`src/rtl/pc_sequencer_pkg.sv`:
```
// pc_sequencer_pkg
// Shared definitions for the program-counter sequencer slice:
//   - sel encodings driven by the fetch/decode logic
//   - FSM state type used by the sequencer (normal run / interrupt service)
//   - small helper for saturating decrement of the interrupt entry marker
package pc_sequencer_pkg;

  localparam int SEL_W = 2;

  localparam logic [SEL_W-1:0] SEL_SEQ    = 2'b00;
  localparam logic [SEL_W-1:0] SEL_BRANCH = 2'b01;
  localparam logic [SEL_W-1:0] SEL_CALL   = 2'b10;
  localparam logic [SEL_W-1:0] SEL_RET    = 2'b11;

  typedef enum logic {
    ST_RUN = 1'b0,
    ST_SVC = 1'b1
  } seq_state_t;

  // Decrement by one, holding at zero (used when the oldest stack entry is
  // discarded below or at the interrupt frame).
  function automatic logic [7:0] sat_dec8(input logic [7:0] value);
    logic [7:0] result;
    if (value == 8'd0) begin
      result = 8'd0;
    end else begin
      result = value - 8'd1;
    end
    return result;
  endfunction

endpackage

```
`src/rtl/pc_ras.sv`:
```
// pc_ras
// Circular return-address stack. A push on a full stack overwrites the
// oldest entry and keeps the depth saturated; a pop on an empty stack is
// ignored (the sequencer decides what to load in that case).
// Ports:
//   clk, rst        clock, synchronous active-high reset (pointers/depth only)
//   push, pop       stack operations (push has priority; never both in use)
//   push_data       address to push
//   top_data        entry that a pop would return
//   full, empty     depth == RAS_DEPTH / depth == 0
//   depth           current number of valid entries
module pc_ras
  import pc_sequencer_pkg::*;
#(
  parameter int ADDR_W    = 32,
  parameter int RAS_DEPTH = 4
) (
  input  logic                        clk,
  input  logic                        rst,
  input  logic                        push,
  input  logic                        pop,
  input  logic [ADDR_W-1:0]           push_data,
  output logic [ADDR_W-1:0]           top_data,
  output logic                        full,
  output logic                        empty,
  output logic [$clog2(RAS_DEPTH):0]  depth
);

  localparam int PTR_W = $clog2(RAS_DEPTH);
  localparam int CNT_W = PTR_W + 1;

  logic [ADDR_W-1:0] mem_r [RAS_DEPTH];
  logic [PTR_W-1:0]  wr_ptr_r;
  logic [CNT_W-1:0]  count_r;
  logic [PTR_W-1:0]  top_idx_s;

  // Top-of-stack index and status decode; the pointer wraps because the
  // depth is a power of two.
  always_comb begin
    top_idx_s = wr_ptr_r - PTR_W'(1);
    top_data  = mem_r[top_idx_s];
    full      = (count_r == CNT_W'(RAS_DEPTH));
    empty     = (count_r == {CNT_W{1'b0}});
    depth     = count_r;
  end

  // Pointer and depth bookkeeping; a full-stack push advances the pointer
  // over the oldest slot so that slot is the one overwritten.
  always_ff @(posedge clk) begin
    if (rst) begin
      wr_ptr_r <= {PTR_W{1'b0}};
      count_r  <= {CNT_W{1'b0}};
    end else if (push) begin
      wr_ptr_r <= wr_ptr_r + PTR_W'(1);
      if (!full) begin
        count_r <= count_r + CNT_W'(1);
      end else begin
        count_r <= count_r;
      end
    end else if (pop && !empty) begin
      wr_ptr_r <= wr_ptr_r - PTR_W'(1);
      count_r  <= count_r - CNT_W'(1);
    end else begin
      wr_ptr_r <= wr_ptr_r;
      count_r  <= count_r;
    end
  end

  // Entry storage, intentionally left out of reset.
  always_ff @(posedge clk) begin
    if (push) begin
      mem_r[wr_ptr_r] <= push_data;
    end
  end

endmodule

```
`src/rtl/pc_sequencer.sv`:
```
// pc_sequencer
// Program-counter sequencer with return-address stack and single-level
// interrupt service FSM (RUN / SVC).
// Ports:
//   clk, rst        clock, synchronous active-high reset
//   pc_enable       1 = advance PC on this edge, 0 = stall (irq still latched)
//   sel             00 seq, 01 branch, 10 call, 11 return
//   target_addr     branch/call destination
//   irq             interrupt request (pulse is enough, latched as pending)
//   pc_out          registered PC
//   irq_ack         one-cycle pulse after the edge an interrupt is taken
//   int_active      high while in interrupt service
//   ras_overflow    sticky: push onto a full stack happened
//   ras_underflow   sticky: return on an empty stack happened
module pc_sequencer
  import pc_sequencer_pkg::*;
#(
  parameter int                       ADDR_W    = 32,
  parameter logic [ADDR_W-1:0]        RESET_VEC = 32'h0000_0020,
  parameter logic [ADDR_W-1:0]        INT_VEC   = 32'h0000_0000,
  parameter int unsigned              STEP      = 32'd1,
  parameter int                       RAS_DEPTH = 4
) (
  input  logic              clk,
  input  logic              rst,
  input  logic              pc_enable,
  input  logic [1:0]        sel,
  input  logic [ADDR_W-1:0] target_addr,
  input  logic              irq,
  output logic [ADDR_W-1:0] pc_out,
  output logic              irq_ack,
  output logic              int_active,
  output logic              ras_overflow,
  output logic              ras_underflow
);

  localparam int DW = $clog2(RAS_DEPTH) + 1;

  logic [ADDR_W-1:0] pc_r;
  seq_state_t        state_r;
  logic              pending_r;
  logic              irq_ack_r;
  logic              int_active_r;
  logic              ovf_r;
  logic              udf_r;
  logic [DW-1:0]     marker_r;

  logic [ADDR_W-1:0] seq_pc_s;
  logic [ADDR_W-1:0] push_data_s;
  logic [ADDR_W-1:0] ras_top_s;
  logic [DW-1:0]     ras_depth_s;
  logic [DW-1:0]     marker_dec_s;
  logic              ras_full_s;
  logic              ras_empty_s;
  logic              take_irq_s;
  logic              push_s;
  logic              pop_s;
  logic              svc_exit_s;

  pc_ras #(
    .ADDR_W    (ADDR_W),
    .RAS_DEPTH (RAS_DEPTH)
  ) u_ras (
    .clk       (clk),
    .rst       (rst),
    .push      (push_s),
    .pop       (pop_s),
    .push_data (push_data_s),
    .top_data  (ras_top_s),
    .full      (ras_full_s),
    .empty     (ras_empty_s),
    .depth     (ras_depth_s)
  );

  // Next-address candidates, interrupt-take decision and stack controls.
  always_comb begin
    seq_pc_s     = pc_r + ADDR_W'(STEP);
    push_s       = 1'b0;
    pop_s        = 1'b0;
    push_data_s  = seq_pc_s;
    svc_exit_s   = 1'b0;
    marker_dec_s = DW'(sat_dec8(8'(marker_r)));

    // Interrupts are only taken in RUN and only on seq/branch edges; a
    // pending request on a call/return edge waits for the next eligible one.
    if (pc_enable && pending_r && (state_r == ST_RUN) &&
        ((sel == SEL_SEQ) || (sel == SEL_BRANCH))) begin
      take_irq_s = 1'b1;
    end else begin
      take_irq_s = 1'b0;
    end

    if (pc_enable) begin
      case (sel)
        SEL_SEQ: begin
          push_s      = take_irq_s;
          push_data_s = seq_pc_s;
        end
        SEL_BRANCH: begin
          push_s      = take_irq_s;
          push_data_s = target_addr;
        end
        SEL_CALL: begin
          push_s      = 1'b1;
          push_data_s = seq_pc_s;
        end
        SEL_RET: begin
          pop_s       = ~ras_empty_s;
          push_data_s = seq_pc_s;
        end
        default: begin
          push_s      = 1'b0;
          pop_s       = 1'b0;
          push_data_s = seq_pc_s;
        end
      endcase
    end else begin
      push_s = 1'b0;
      pop_s  = 1'b0;
    end

    // Service ends on the pop that returns the depth to the entry marker.
    if (pop_s && (state_r == ST_SVC) && ((ras_depth_s - DW'(1)) == marker_r)) begin
      svc_exit_s = 1'b1;
    end else begin
      svc_exit_s = 1'b0;
    end
  end

  // PC register, pending flag, sticky error flags and the RUN/SVC FSM.
  always_ff @(posedge clk) begin
    if (rst) begin
      pc_r         <= RESET_VEC;
      state_r      <= ST_RUN;
      pending_r    <= 1'b0;
      marker_r     <= {DW{1'b0}};
      irq_ack_r    <= 1'b0;
      int_active_r <= 1'b0;
      ovf_r        <= 1'b0;
      udf_r        <= 1'b0;
    end else begin
      // A new request on the taking edge is kept rather than lost.
      pending_r <= irq | (pending_r & ~take_irq_s);
      irq_ack_r <= take_irq_s;

      if (push_s && ras_full_s) begin
        ovf_r <= 1'b1;
      end
      if (pc_enable && (sel == SEL_RET) && ras_empty_s) begin
        udf_r <= 1'b1;
      end

      if (pc_enable) begin
        if (take_irq_s) begin
          pc_r <= INT_VEC;
        end else begin
          case (sel)
            SEL_SEQ:    pc_r <= seq_pc_s;
            SEL_BRANCH: pc_r <= target_addr;
            SEL_CALL:   pc_r <= target_addr;
            SEL_RET:    pc_r <= ras_empty_s ? seq_pc_s : ras_top_s;
            default:    pc_r <= seq_pc_s;
          endcase
        end
      end

      case (state_r)
        ST_RUN: begin
          if (take_irq_s) begin
            state_r      <= ST_SVC;
            int_active_r <= 1'b1;
            // On a full stack the frame push discards the oldest entry, so
            // one fewer entry sits underneath the frame.
            marker_r     <= ras_full_s ? DW'(RAS_DEPTH - 1) : ras_depth_s;
          end
        end
        ST_SVC: begin
          if (svc_exit_s) begin
            state_r      <= ST_RUN;
            int_active_r <= 1'b0;
          end else if (push_s && ras_full_s) begin
            // Oldest entry dropped: the frame moves one slot down, or is
            // lost entirely once the marker is already zero.
            marker_r <= marker_dec_s;
          end
        end
        default: begin
          state_r      <= ST_RUN;
          int_active_r <= 1'b0;
        end
      endcase
    end
  end

  assign pc_out        = pc_r;
  assign irq_ack       = irq_ack_r;
  assign int_active    = int_active_r;
  assign ras_overflow  = ovf_r;
  assign ras_underflow = udf_r;

endmodule

```
`config.mk`:
```
export PLATFORM = ihp-sg13g2
export DESIGN_NAME = pc_sequencer
export DESIGN_NICKNAME = d
export VERILOG_FILES = /design/src/rtl/pc_sequencer_pkg.sv /design/src/rtl/pc_ras.sv /design/src/rtl/pc_sequencer.sv
export SDC_FILE = /design/constraint.sdc
export NUM_CORES = 1
export LEC_CHECK = 0
export BUFFER_PORTS_ARGS = -buffer_cell sg13g2_buf_2
export CORE_MARGIN = 20
export CORE_UTILIZATION = 50
export CTS_BUF_LIST = sg13g2_buf_8
export DETAILED_ROUTE_END_ITERATION = 8
export HOLD_SLACK_MARGIN = 0.03
export PLACE_DENSITY_LB_ADDON = 0.05
export SETUP_SLACK_MARGIN = 0.02
export SLEW_MARGIN = 25
export SYNTH_ARGS = -nofsm -noshare
export SYNTH_HDL_FRONTEND = slang
export SYNTH_HIERARCHICAL = 1
export SYNTH_SLANG_ARGS = --single-unit
```
`constraint.sdc`:
```
create_clock -name clk -period 1.9 [get_ports clk]
set_input_delay 0.19 -clock clk [delete_from_list [all_inputs] [get_ports clk]]
set_output_delay 0.19 -clock clk [all_outputs]
set_load 0.005 [all_outputs]
```
==> summary.md, run 1 <==
| Metric | Value |
|---|---|
| Hold/Removal Path Class | input pin to flip-flop |
| Vias/cell | 6.070 |
| FF-to-FF End | u_ras/mem_r[1][27] |
| CTS clk-pin slew, worst paths | 0.03 ns |
| Reg2Reg Depth | 6 |
| Post-DP HPWL | 31080 µm |
| Port bufs | 73 |
| Switching share of power | 0.1814 |
| ANT cells | 0 |
| Core area | 36200 µm² |
| Gate power share | 0.103 |
| Required @ worst endpoint | 2.09 ns |
| Max_cap viols | 0 |
| Startpoint Class | flip-flop |
| Tcrit/Tclk final | 0.9436 |
| Hold path start | irq |
| Core Rows | 50 |
| Max-fanout violation count | 1 |
| Clk buf depth | 3 |
| Final WS setup | 0.1072 ns |
| Worst-Margin Slew | 0.4987 ns |
| Setup CP Type | flip-flop to flip-flop |
| Critical path endpoint | u_ras/mem_r[1][27] |
| Final Core Density | 0.6012 |
| Syn-to-layout area delta | 17.88% |
| Top-level I/O count | 74 |
| H-tree levels | 5 |
| Crit path from | pc_out[12] |
| Synth unique cells | 39 |
| Area leader, netlist | dfrbpq_1 |
| DRT Wirelength | 39820 µm |
| Initial DRC count | 475 |
| Top post-synthesis cells by area | dfrbpq_1 46%, mux2_1 13%, mux4_1 6.6% |
| Initial antenna violation count | 0 |
| Die height | 232.2 µm |
| Outcome | finished, violations left |
| DIE WIDTH | 232.2 µm |
| Clock Tree Root | buf_8 |
| Reg2reg start | pc_out[12] |
| Largest net degree at the start of global routing | 17 |
| Max IR drop VDD | 6862 µV |
| Lkg Pwr | 1018 nW |
| # setup viols final | 0 |
| Routability cong. | 0.4951 |
| Yosys warns | 4 |
| Synth Instances | 976 |
| DRC Markers | 0 |
| 1st-pass router iterations | 4 |
| # Taps | 0 |
| R2R setup slack | 0.11 ns |
| Worst path top cell family by delay | simple AND/OR/NAND/NOR gates |
| Most frequent cells in the layout | 174 x dfrbpq_1, 174 x tiehi, 135 x mux2_1, 101 x buf_1, 95 x buf_2 |
| CTS Buf Count | 49 |
| Share of layout cells above drive strength 1 | 0.1259 |
| Sw power | 1.789 mW |
| Fmax | 557.8 MHz |
| All-Layer GR Usage | 0.09695 |
| Die footprint | 53900 µm² |
| Detail Route Antenna Nets | 0 |
| RSZ-0062 raised after global routing | true |
| Cell Area, Synth | 18460 µm² |
| Arrival @ worst endpoint | 1.98 ns |
| Register share of total power | 0.589 |
| Wire per inst | 29.85 µm |
| Fin Clk Skew | 0.007935 ns |
| Final Max Slew Viols | 0 |
| Power Density | 453.3 nW/µm² |
| Critical path's slowest cell | nor4_1 |
| Starting Density | 0.5100 |
| TritonCTS clock tree | built |
| Final hold vios | 0 |
| First-pass GRT wire length | 59680 µm |
| Buf/Inv on CP | 0 |
| Failing checks | fanout limit |
| # clock sinks | 174 |
| Flops & latches, synth | 174 |
| Cts hold-fix bufs | 0 |
| Min cycle time layout | 1.793 ns |
| Layout net count | 1360 |
| Crit. End Element | flip-flop |
| Top cell type's share of synthesized area | 0.4617 |
| Internal power | 8.074 mW |
| Worst-path fanout max | 5 |
| Worst skew pair latency | 0.31 ns |
| Placement Setup Slack | 0.06442 ns |
| Setup tns final | 0 ns |
| Syn_area_per_cell | 18.92 µm² |
| Seq/Total Area, Yosys | 0.4617 |
| Worst-path cell chain | and4_2 > nand4_1 > nor4_1 > xnor2_1 > a21oi_1 > mux2_1 |
| Vias in the first global route | 8305 |
| CP max stage delay | 0.41 ns |
| DR vias | 8097 |
| Clock power share | 0.308 |
| WP depth | 6 |
| Worst slew margin | 0.8011 |
| Gr ovfl total | 0 |
-- metrics by stage --
stage | hold slack (ns) | cell area, µm² | total power, mW | cells
6_report | 0.06218 | 21760 | 9.864 | 1334
4_1_cts | 0.03614 | 21690 | 9.888 | 1329
5_1_grt | 0.03234 | 21760 | 10.18 | 1334
2_1_floorplan | 0.2427 | 19710 | 6.565 | 1148
3_5_place_dp | 0.2741 | 20460 | 6.861 | 1266
3_3_place_gp | 0.2764 | 20460 | 6.842 | 1266
-- worst min-delay path by stage --
| stage | end | slack, ns | cells after the start |
|---|---|---|---|
| after CTS | pending_r | 0.04 | 3 |
| after floorplan | u_ras/depth[1] | 0.24 | 1 |
| after detailed placement | ras_overflow | 0.27 | 2 |
| after global routing | pending_r | 0.03 | 3 |
| after global placement | ras_overflow | 0.28 | 2 |
| final | pending_r | 0.06 | 3 |
-- logic make-up after synthesis --
kind of cell | count (synthesis) | synth area share
and+or+nand+nor | 267 | 0.1270
AOI/OAI and AO/OA | 210 | 0.1155
DFF | 174 | 0.4617
muxes | 167 | 0.1987
buffers and inverters | 120 | 0.06792
xor gates and xnor gates | 36 | 0.02831
other | 2 | 0.0007863
-- cell usage after synthesis, drive strengths merged --
library cell    n
dfrbpq        174
mux2          135
buf            86
a21oi          77
nor2           77
o21ai          67
nand2          55
inv            34
mux4           32
a22oi          28
xnor2          23
a221oi         22
nand2b         22
nand3          21
a21o           16
nand4          16
nor2b          15
nor3           15
xor2           13
and2           12
nor4           10
or2             7
and4            6
nand3b          4
or3             4
and3            2
tiehi           2
or4             1
-- worst register-to-register path: cells and delay by family (launching register included) --
| kind | cells | stage delay (ns) |
|---|---|---|
| AO/OA/AOI/OAI | 1 | 0.16 |
| XOR/XNOR | 1 | 0.17 |
| multiplexers | 1 | 0.15 |
| flip-flops | 1 | 0.22 |
| AND/OR/NAND/NOR | 3 | 0.96 |
-- power groups by stage --
stage | clock (mW) | combinational, mW | sequential (mW)
floorplan | 0 | 0.783 | 5.78
global placement | 0 | 0.998 | 5.84
detailed placement | 0 | 1.01 | 5.86
CTS | 3.06 | 1.01 | 5.81
global route | 3.22 | 1.11 | 5.85
finish | 3.04 | 1.02 | 5.81
-- registers in the layout, summed over array words and instances (netlist names), 2 cells and up --
| signal | cells |
|---|---|
| pc_out | 32 |
| u_ras/mem_r | 128 |
| marker_r | 3 |
| u_ras/wr_ptr_r | 2 |
| u_ras/depth | 3 |
-- timing repair --
action,in CTS,in global routing
setup buffers,0,5
resized for setup,0,2
endpoints found under the setup margin,0,32
-- layer usage --
metal | track usage | share of wire | wire, µm
Metal5 | 0 | 0.0011 | 43
Metal4 | 0.001936 | 0.041 | 1642
Metal3 | 0.1668 | 0.47 | 18830
Metal2 | 0.2251 | 0.48 | 19300
-- cell type report --
type,count,area [µm²]
Inverter,34,197.8
Tie cell,174,1263
Clock buffer,49,1156
Clock inverter,14,76.20
Multi-Input combinational cell,680,8680
Fill cell,1897,14440
Sequential cell,174,8524
Timing Repair Buffer,209,1865
No activity file was read; power rests on OpenSTA's default activity.
==> inputs of run 2 (changes only) <==
--- a/config.mk
+++ b/config.mk
@@ -9,6 +9,7 @@
 export CORE_MARGIN = 20
 export CORE_UTILIZATION = 50
 export CTS_BUF_LIST = sg13g2_buf_8
+export CTS_CLUSTER_SIZE = 6
 export DETAILED_ROUTE_END_ITERATION = 8
 export HOLD_SLACK_MARGIN = 0.03
 export PLACE_DENSITY_LB_ADDON = 0.05
==> constraint.sdc (replaced) <==
create_clock -name clk -period 1.9 [get_ports clk]
set_input_delay 0.38 -clock clk [delete_from_list [all_inputs] [get_ports clk]]
set_output_delay 0.38 -clock clk [all_outputs]
set_load 0.005 [all_outputs]
==> run 2 against run 1 <==
Compared with the run above: the flow still finishes with violations (fanout limit); count of clock-buffer cells in the layout is the same; register-to-register slack about the same; design area down 0.65%; final cell count decreased by 0.30%; non-clock buffer count is 4 lower; global-route usage is 0.089 points higher; largest cell class unchanged.
==> summary.md, run 2 (synthesis results as in run 1) <==
| Metric | Value |
|---|---|
| Fin Clk Skew | 0.008581 ns (was 0.007935 ns) |
| Clock power share | 0.311 (was 0.308) |
| R2R setup slack | 0.11 ns (about the same) |
| Hold Path End | pending_r (unchanged) |
| Initial DRC count | 409 (was 475) |
| Largest net degree at the start of global routing | 17 (unchanged) |
| Post-DP HPWL | 31040 µm (was 31080 µm) |
| Final Core Density | 0.5973 (was 0.6012) |
| Max IR drop VDD | 8119 µV (was 6862 µV) |
| Setup tns final | 0 ns (unchanged) |
| Switching share of power | 0.1828 (was 0.1814) |
| DRC Markers | 0 (unchanged) |
| Required @ worst endpoint | 2.09 ns (about the same) |
| DR vias | 8196 (was 8097) |
| RSZ-0062 raised after global routing | true (unchanged) |
| Worst-path cell chain | and4_2 > nand4_1 > buf_1 > nor2_2 > buf_1 > nand2_1 > xor2_1 > a21oi_2 > mux2_1 (was and4_2 > nand4_1 > nor4_1 > xnor2_1 > a21oi_1 > mux2_1) |
| Outcome | finished, violations left (unchanged) |
| Worst Hold Path Cells | 3 (unchanged) |
| Tcrit/Tclk final | 0.9408 (was 0.9436) |
| Max_cap viols | 0 (unchanged) |
| Layout net count | 1356 (was 1360) |
| Seq. cell area | 8524 µm² (unchanged) |
| # Taps | 0 (unchanged) |
| Vias in the first global route | 8508 (was 8305) |
| Power Density | 456.8 nW/µm² (was 453.3 nW/µm²) |
| Die footprint | 53900 µm² (unchanged) |
| First-pass GRT wire length | 60760 µm (was 59680 µm) |
| Die height | 232.2 µm (unchanged) |
| Placed cells | 1267 (was 1266) |
| Worst-Margin Slew | 0.4993 ns (was 0.4987 ns) |
| Setup CP Type | flip-flop to flip-flop (unchanged) |
| Failing checks | fanout limit (unchanged) |
| Fmax | 559.4 MHz (was 557.8 MHz) |
| # setup viols final | 0 (unchanged) |
| FF-to-FF End | u_ras/mem_r[3][22] (was u_ras/mem_r[1][27]) |
| Initial antenna violation count | 0 (unchanged) |
| TritonCTS clock tree | built (unchanged) |
| Detail Route Antenna Nets | 0 (unchanged) |
| Routability cong. | 0.4950 (was 0.4951) |
| DIE WIDTH | 232.2 µm (unchanged) |
| Startpoint Class | flip-flop (unchanged) |
| Most frequent cells in the layout | 174 x dfrbpq_1, 174 x tiehi, 135 x mux2_1, 110 x buf_1, 89 x buf_2 (was 174 x dfrbpq_1, 174 x tiehi, 135 x mux2_1, 101 x buf_1, 95 x buf_2) |
| CP max stage delay | 0.27 ns (was 0.41 ns) |
| Area of the multi-input gates | 8693 µm² (was 8680 µm²) |
| Cts hold-fix bufs | 0 (unchanged) |
| Fill cells | 1939 (was 1897) |
| Hold path start | irq (unchanged) |
| Worst slew margin | 0.8009 (was 0.8011) |
| ANT cells | 0 (unchanged) |
| WHS | 0.2351 ns (was 0.06218 ns) |
| Top-level I/O count | 74 (unchanged) |
| Share of layout cells above drive strength 1 | 0.1180 (was 0.1259) |
| All-Layer GR Usage | 0.09783 (was 0.09695) |
| Critical path's slowest cell | and4_2 (was nor4_1) |
| Largest register by flop count | u_ras/mem_r (unchanged) |
| CP dominant cell by count | buf_1 |
| Syn-to-layout area delta | 17.11% (was 17.88%) |
| Final Max Slew Viols | 0 (unchanged) |
| CTS Buf Count | 49 (unchanged) |
| Placement Setup Slack | 0.1109 ns (was 0.06442 ns) |
| Final Non-Filler Cells | 1330 (was 1334) |
| Vias/cell | 6.162 (was 6.070) |
| Wire per inst | 30.02 µm (was 29.85 µm) |
| Worst-path fanout max | 6 (was 5) |
| 1st-pass router iterations | 5 (was 4) |
| Sw power | 1.806 mW (was 1.789 mW) |
| Final WS setup | 0.1125 ns (was 0.1072 ns) |
| Gr ovfl total | 0 (unchanged) |
| Internal power | 8.070 mW (was 8.074 mW) |
| Reg2reg start | pc_out[3] (was pc_out[12]) |
| Core Rows | 50 (unchanged) |
| Hold/Removal Path Class | input pin to flip-flop (unchanged) |
| H-tree levels | 5 (unchanged) |
| Port bufs | 73 (unchanged) |
| Max reg flops | 128 (unchanged) |
| Crit. End Element | flip-flop (unchanged) |
| # clock sinks | 174 (unchanged) |
| Starting Density | 0.5100 (unchanged) |
| Worst skew pair latency | 0.31 ns (about the same) |
| Reg2Reg Depth | 9 (was 6) |
| Lkg Pwr | 1020 nW (was 1018 nW) |
| Core area | 36200 µm² (unchanged) |
| Arrival @ worst endpoint | 1.98 ns (about the same) |
| Register share of total power | 0.587 (was 0.589) |
| CTS clk-pin slew, worst paths | 0.03 ns (about the same) |
| Min cycle time layout | 1.788 ns (was 1.793 ns) |
| Clock Tree Root | buf_8 (unchanged) |
| Max-fanout violation count | 1 (unchanged) |
| Final hold vios | 0 (unchanged) |
| Clk buf depth | 3 (unchanged) |
| Gate power share | 0.102 (was 0.103) |
| DRT Wirelength | 39930 µm (was 39820 µm) |
| Setup Buffers After CTS | 0 (unchanged) |
[run 2: changes by cell type in the layout (fill, tap and decap cells not counted)]
| cell | before | now |
|---|---|---|
| nor4_2 | 1 | 2 |
| and4_1 | 5 | 4 |
| and4_2 | 1 | 2 |
| nor4_1 | 9 | 8 |
| buf_1 | 101 | 110 |
| buf_2 | 95 | 89 |
| buf_8 | 58 | 51 |
[run 2: area by class of cell]
cell class | instances | area share
inverter | 34 | 0.009147
tie | 174 | 0.05841
sequential | 174 | 0.3943
clock inverter | 14 | 0.003525
timing repair buffer | 205 | 0.07914
multi-input combinational | 680 | 0.4021
clock buffer | 49 | 0.05346
[run 2: worst max-delay path by stage]
| stage | slack [ns] | from | endpoint | cells past startpoint |
|---|---|---|---|---|
| after floorplan | 0.29 | pc_out[1] | u_ras/mem_r[2][28] | 10 |
| after global placement | 0.15 | pc_enable | u_ras/mem_r[2][30] | 8 |
| after detailed placement | 0.11 | pc_out[3] | u_ras/mem_r[3][22] | 9 |
| after CTS | 0.09 | pc_out[3] | u_ras/mem_r[3][22] | 9 |
| after global routing | 0.01 | pc_out[3] | u_ras/mem_r[3][22] | 9 |
| final | 0.11 | pc_out[3] | u_ras/mem_r[3][22] | 9 |
[run 2: worst max-delay path, delay by kind of cell (launching register included)]
family | cells | cell delay, ns
AND/OR/NAND/NOR | 4 | 0.67
AO/OA/AOI/OAI | 1 | 0.12
flip-flops | 1 | 0.24
buffers and inverters | 2 | 0.35
multiplexers | 1 | 0.14
XOR/XNOR | 1 | 0.15
[run 2: power groups by stage]
stage | logic [mW] | clock network, mW | registers, mW
6_report | 1.00 | 3.07 | 5.80
2_1_floorplan | 0.783 | 0 | 5.78
3_3_place_gp | 0.982 | 0 | 5.85
4_1_cts | 1.00 | 3.10 | 5.81
5_1_grt | 1.10 | 3.26 | 5.84
3_5_place_dp | 0.991 | 0 | 5.85
[run 2: per-stage QoR]
step / power, mW / area [µm²]
finish: 9.876 / 21620
global route: 10.20 / 21620
CTS: 9.910 / 21600
detailed placement: 6.843 / 20360
global placement: 6.830 / 20360
floorplan: 6.565 / 19710
[run 2: repair_timing]
item,4_1_cts,5_1_grt
resized for setup,0,4
endpoints found under the setup margin,0,17
endpoints found under the hold margin,0,0
[run 2: per-layer routing]
metal   routed length (µm)  up-vias  track usage
Metal1                   -     4194            -
Metal4                1248        4     0.001371
Metal5                  14        -            0
Metal2               20000     3795       0.2300
Metal3               18670      203       0.1665
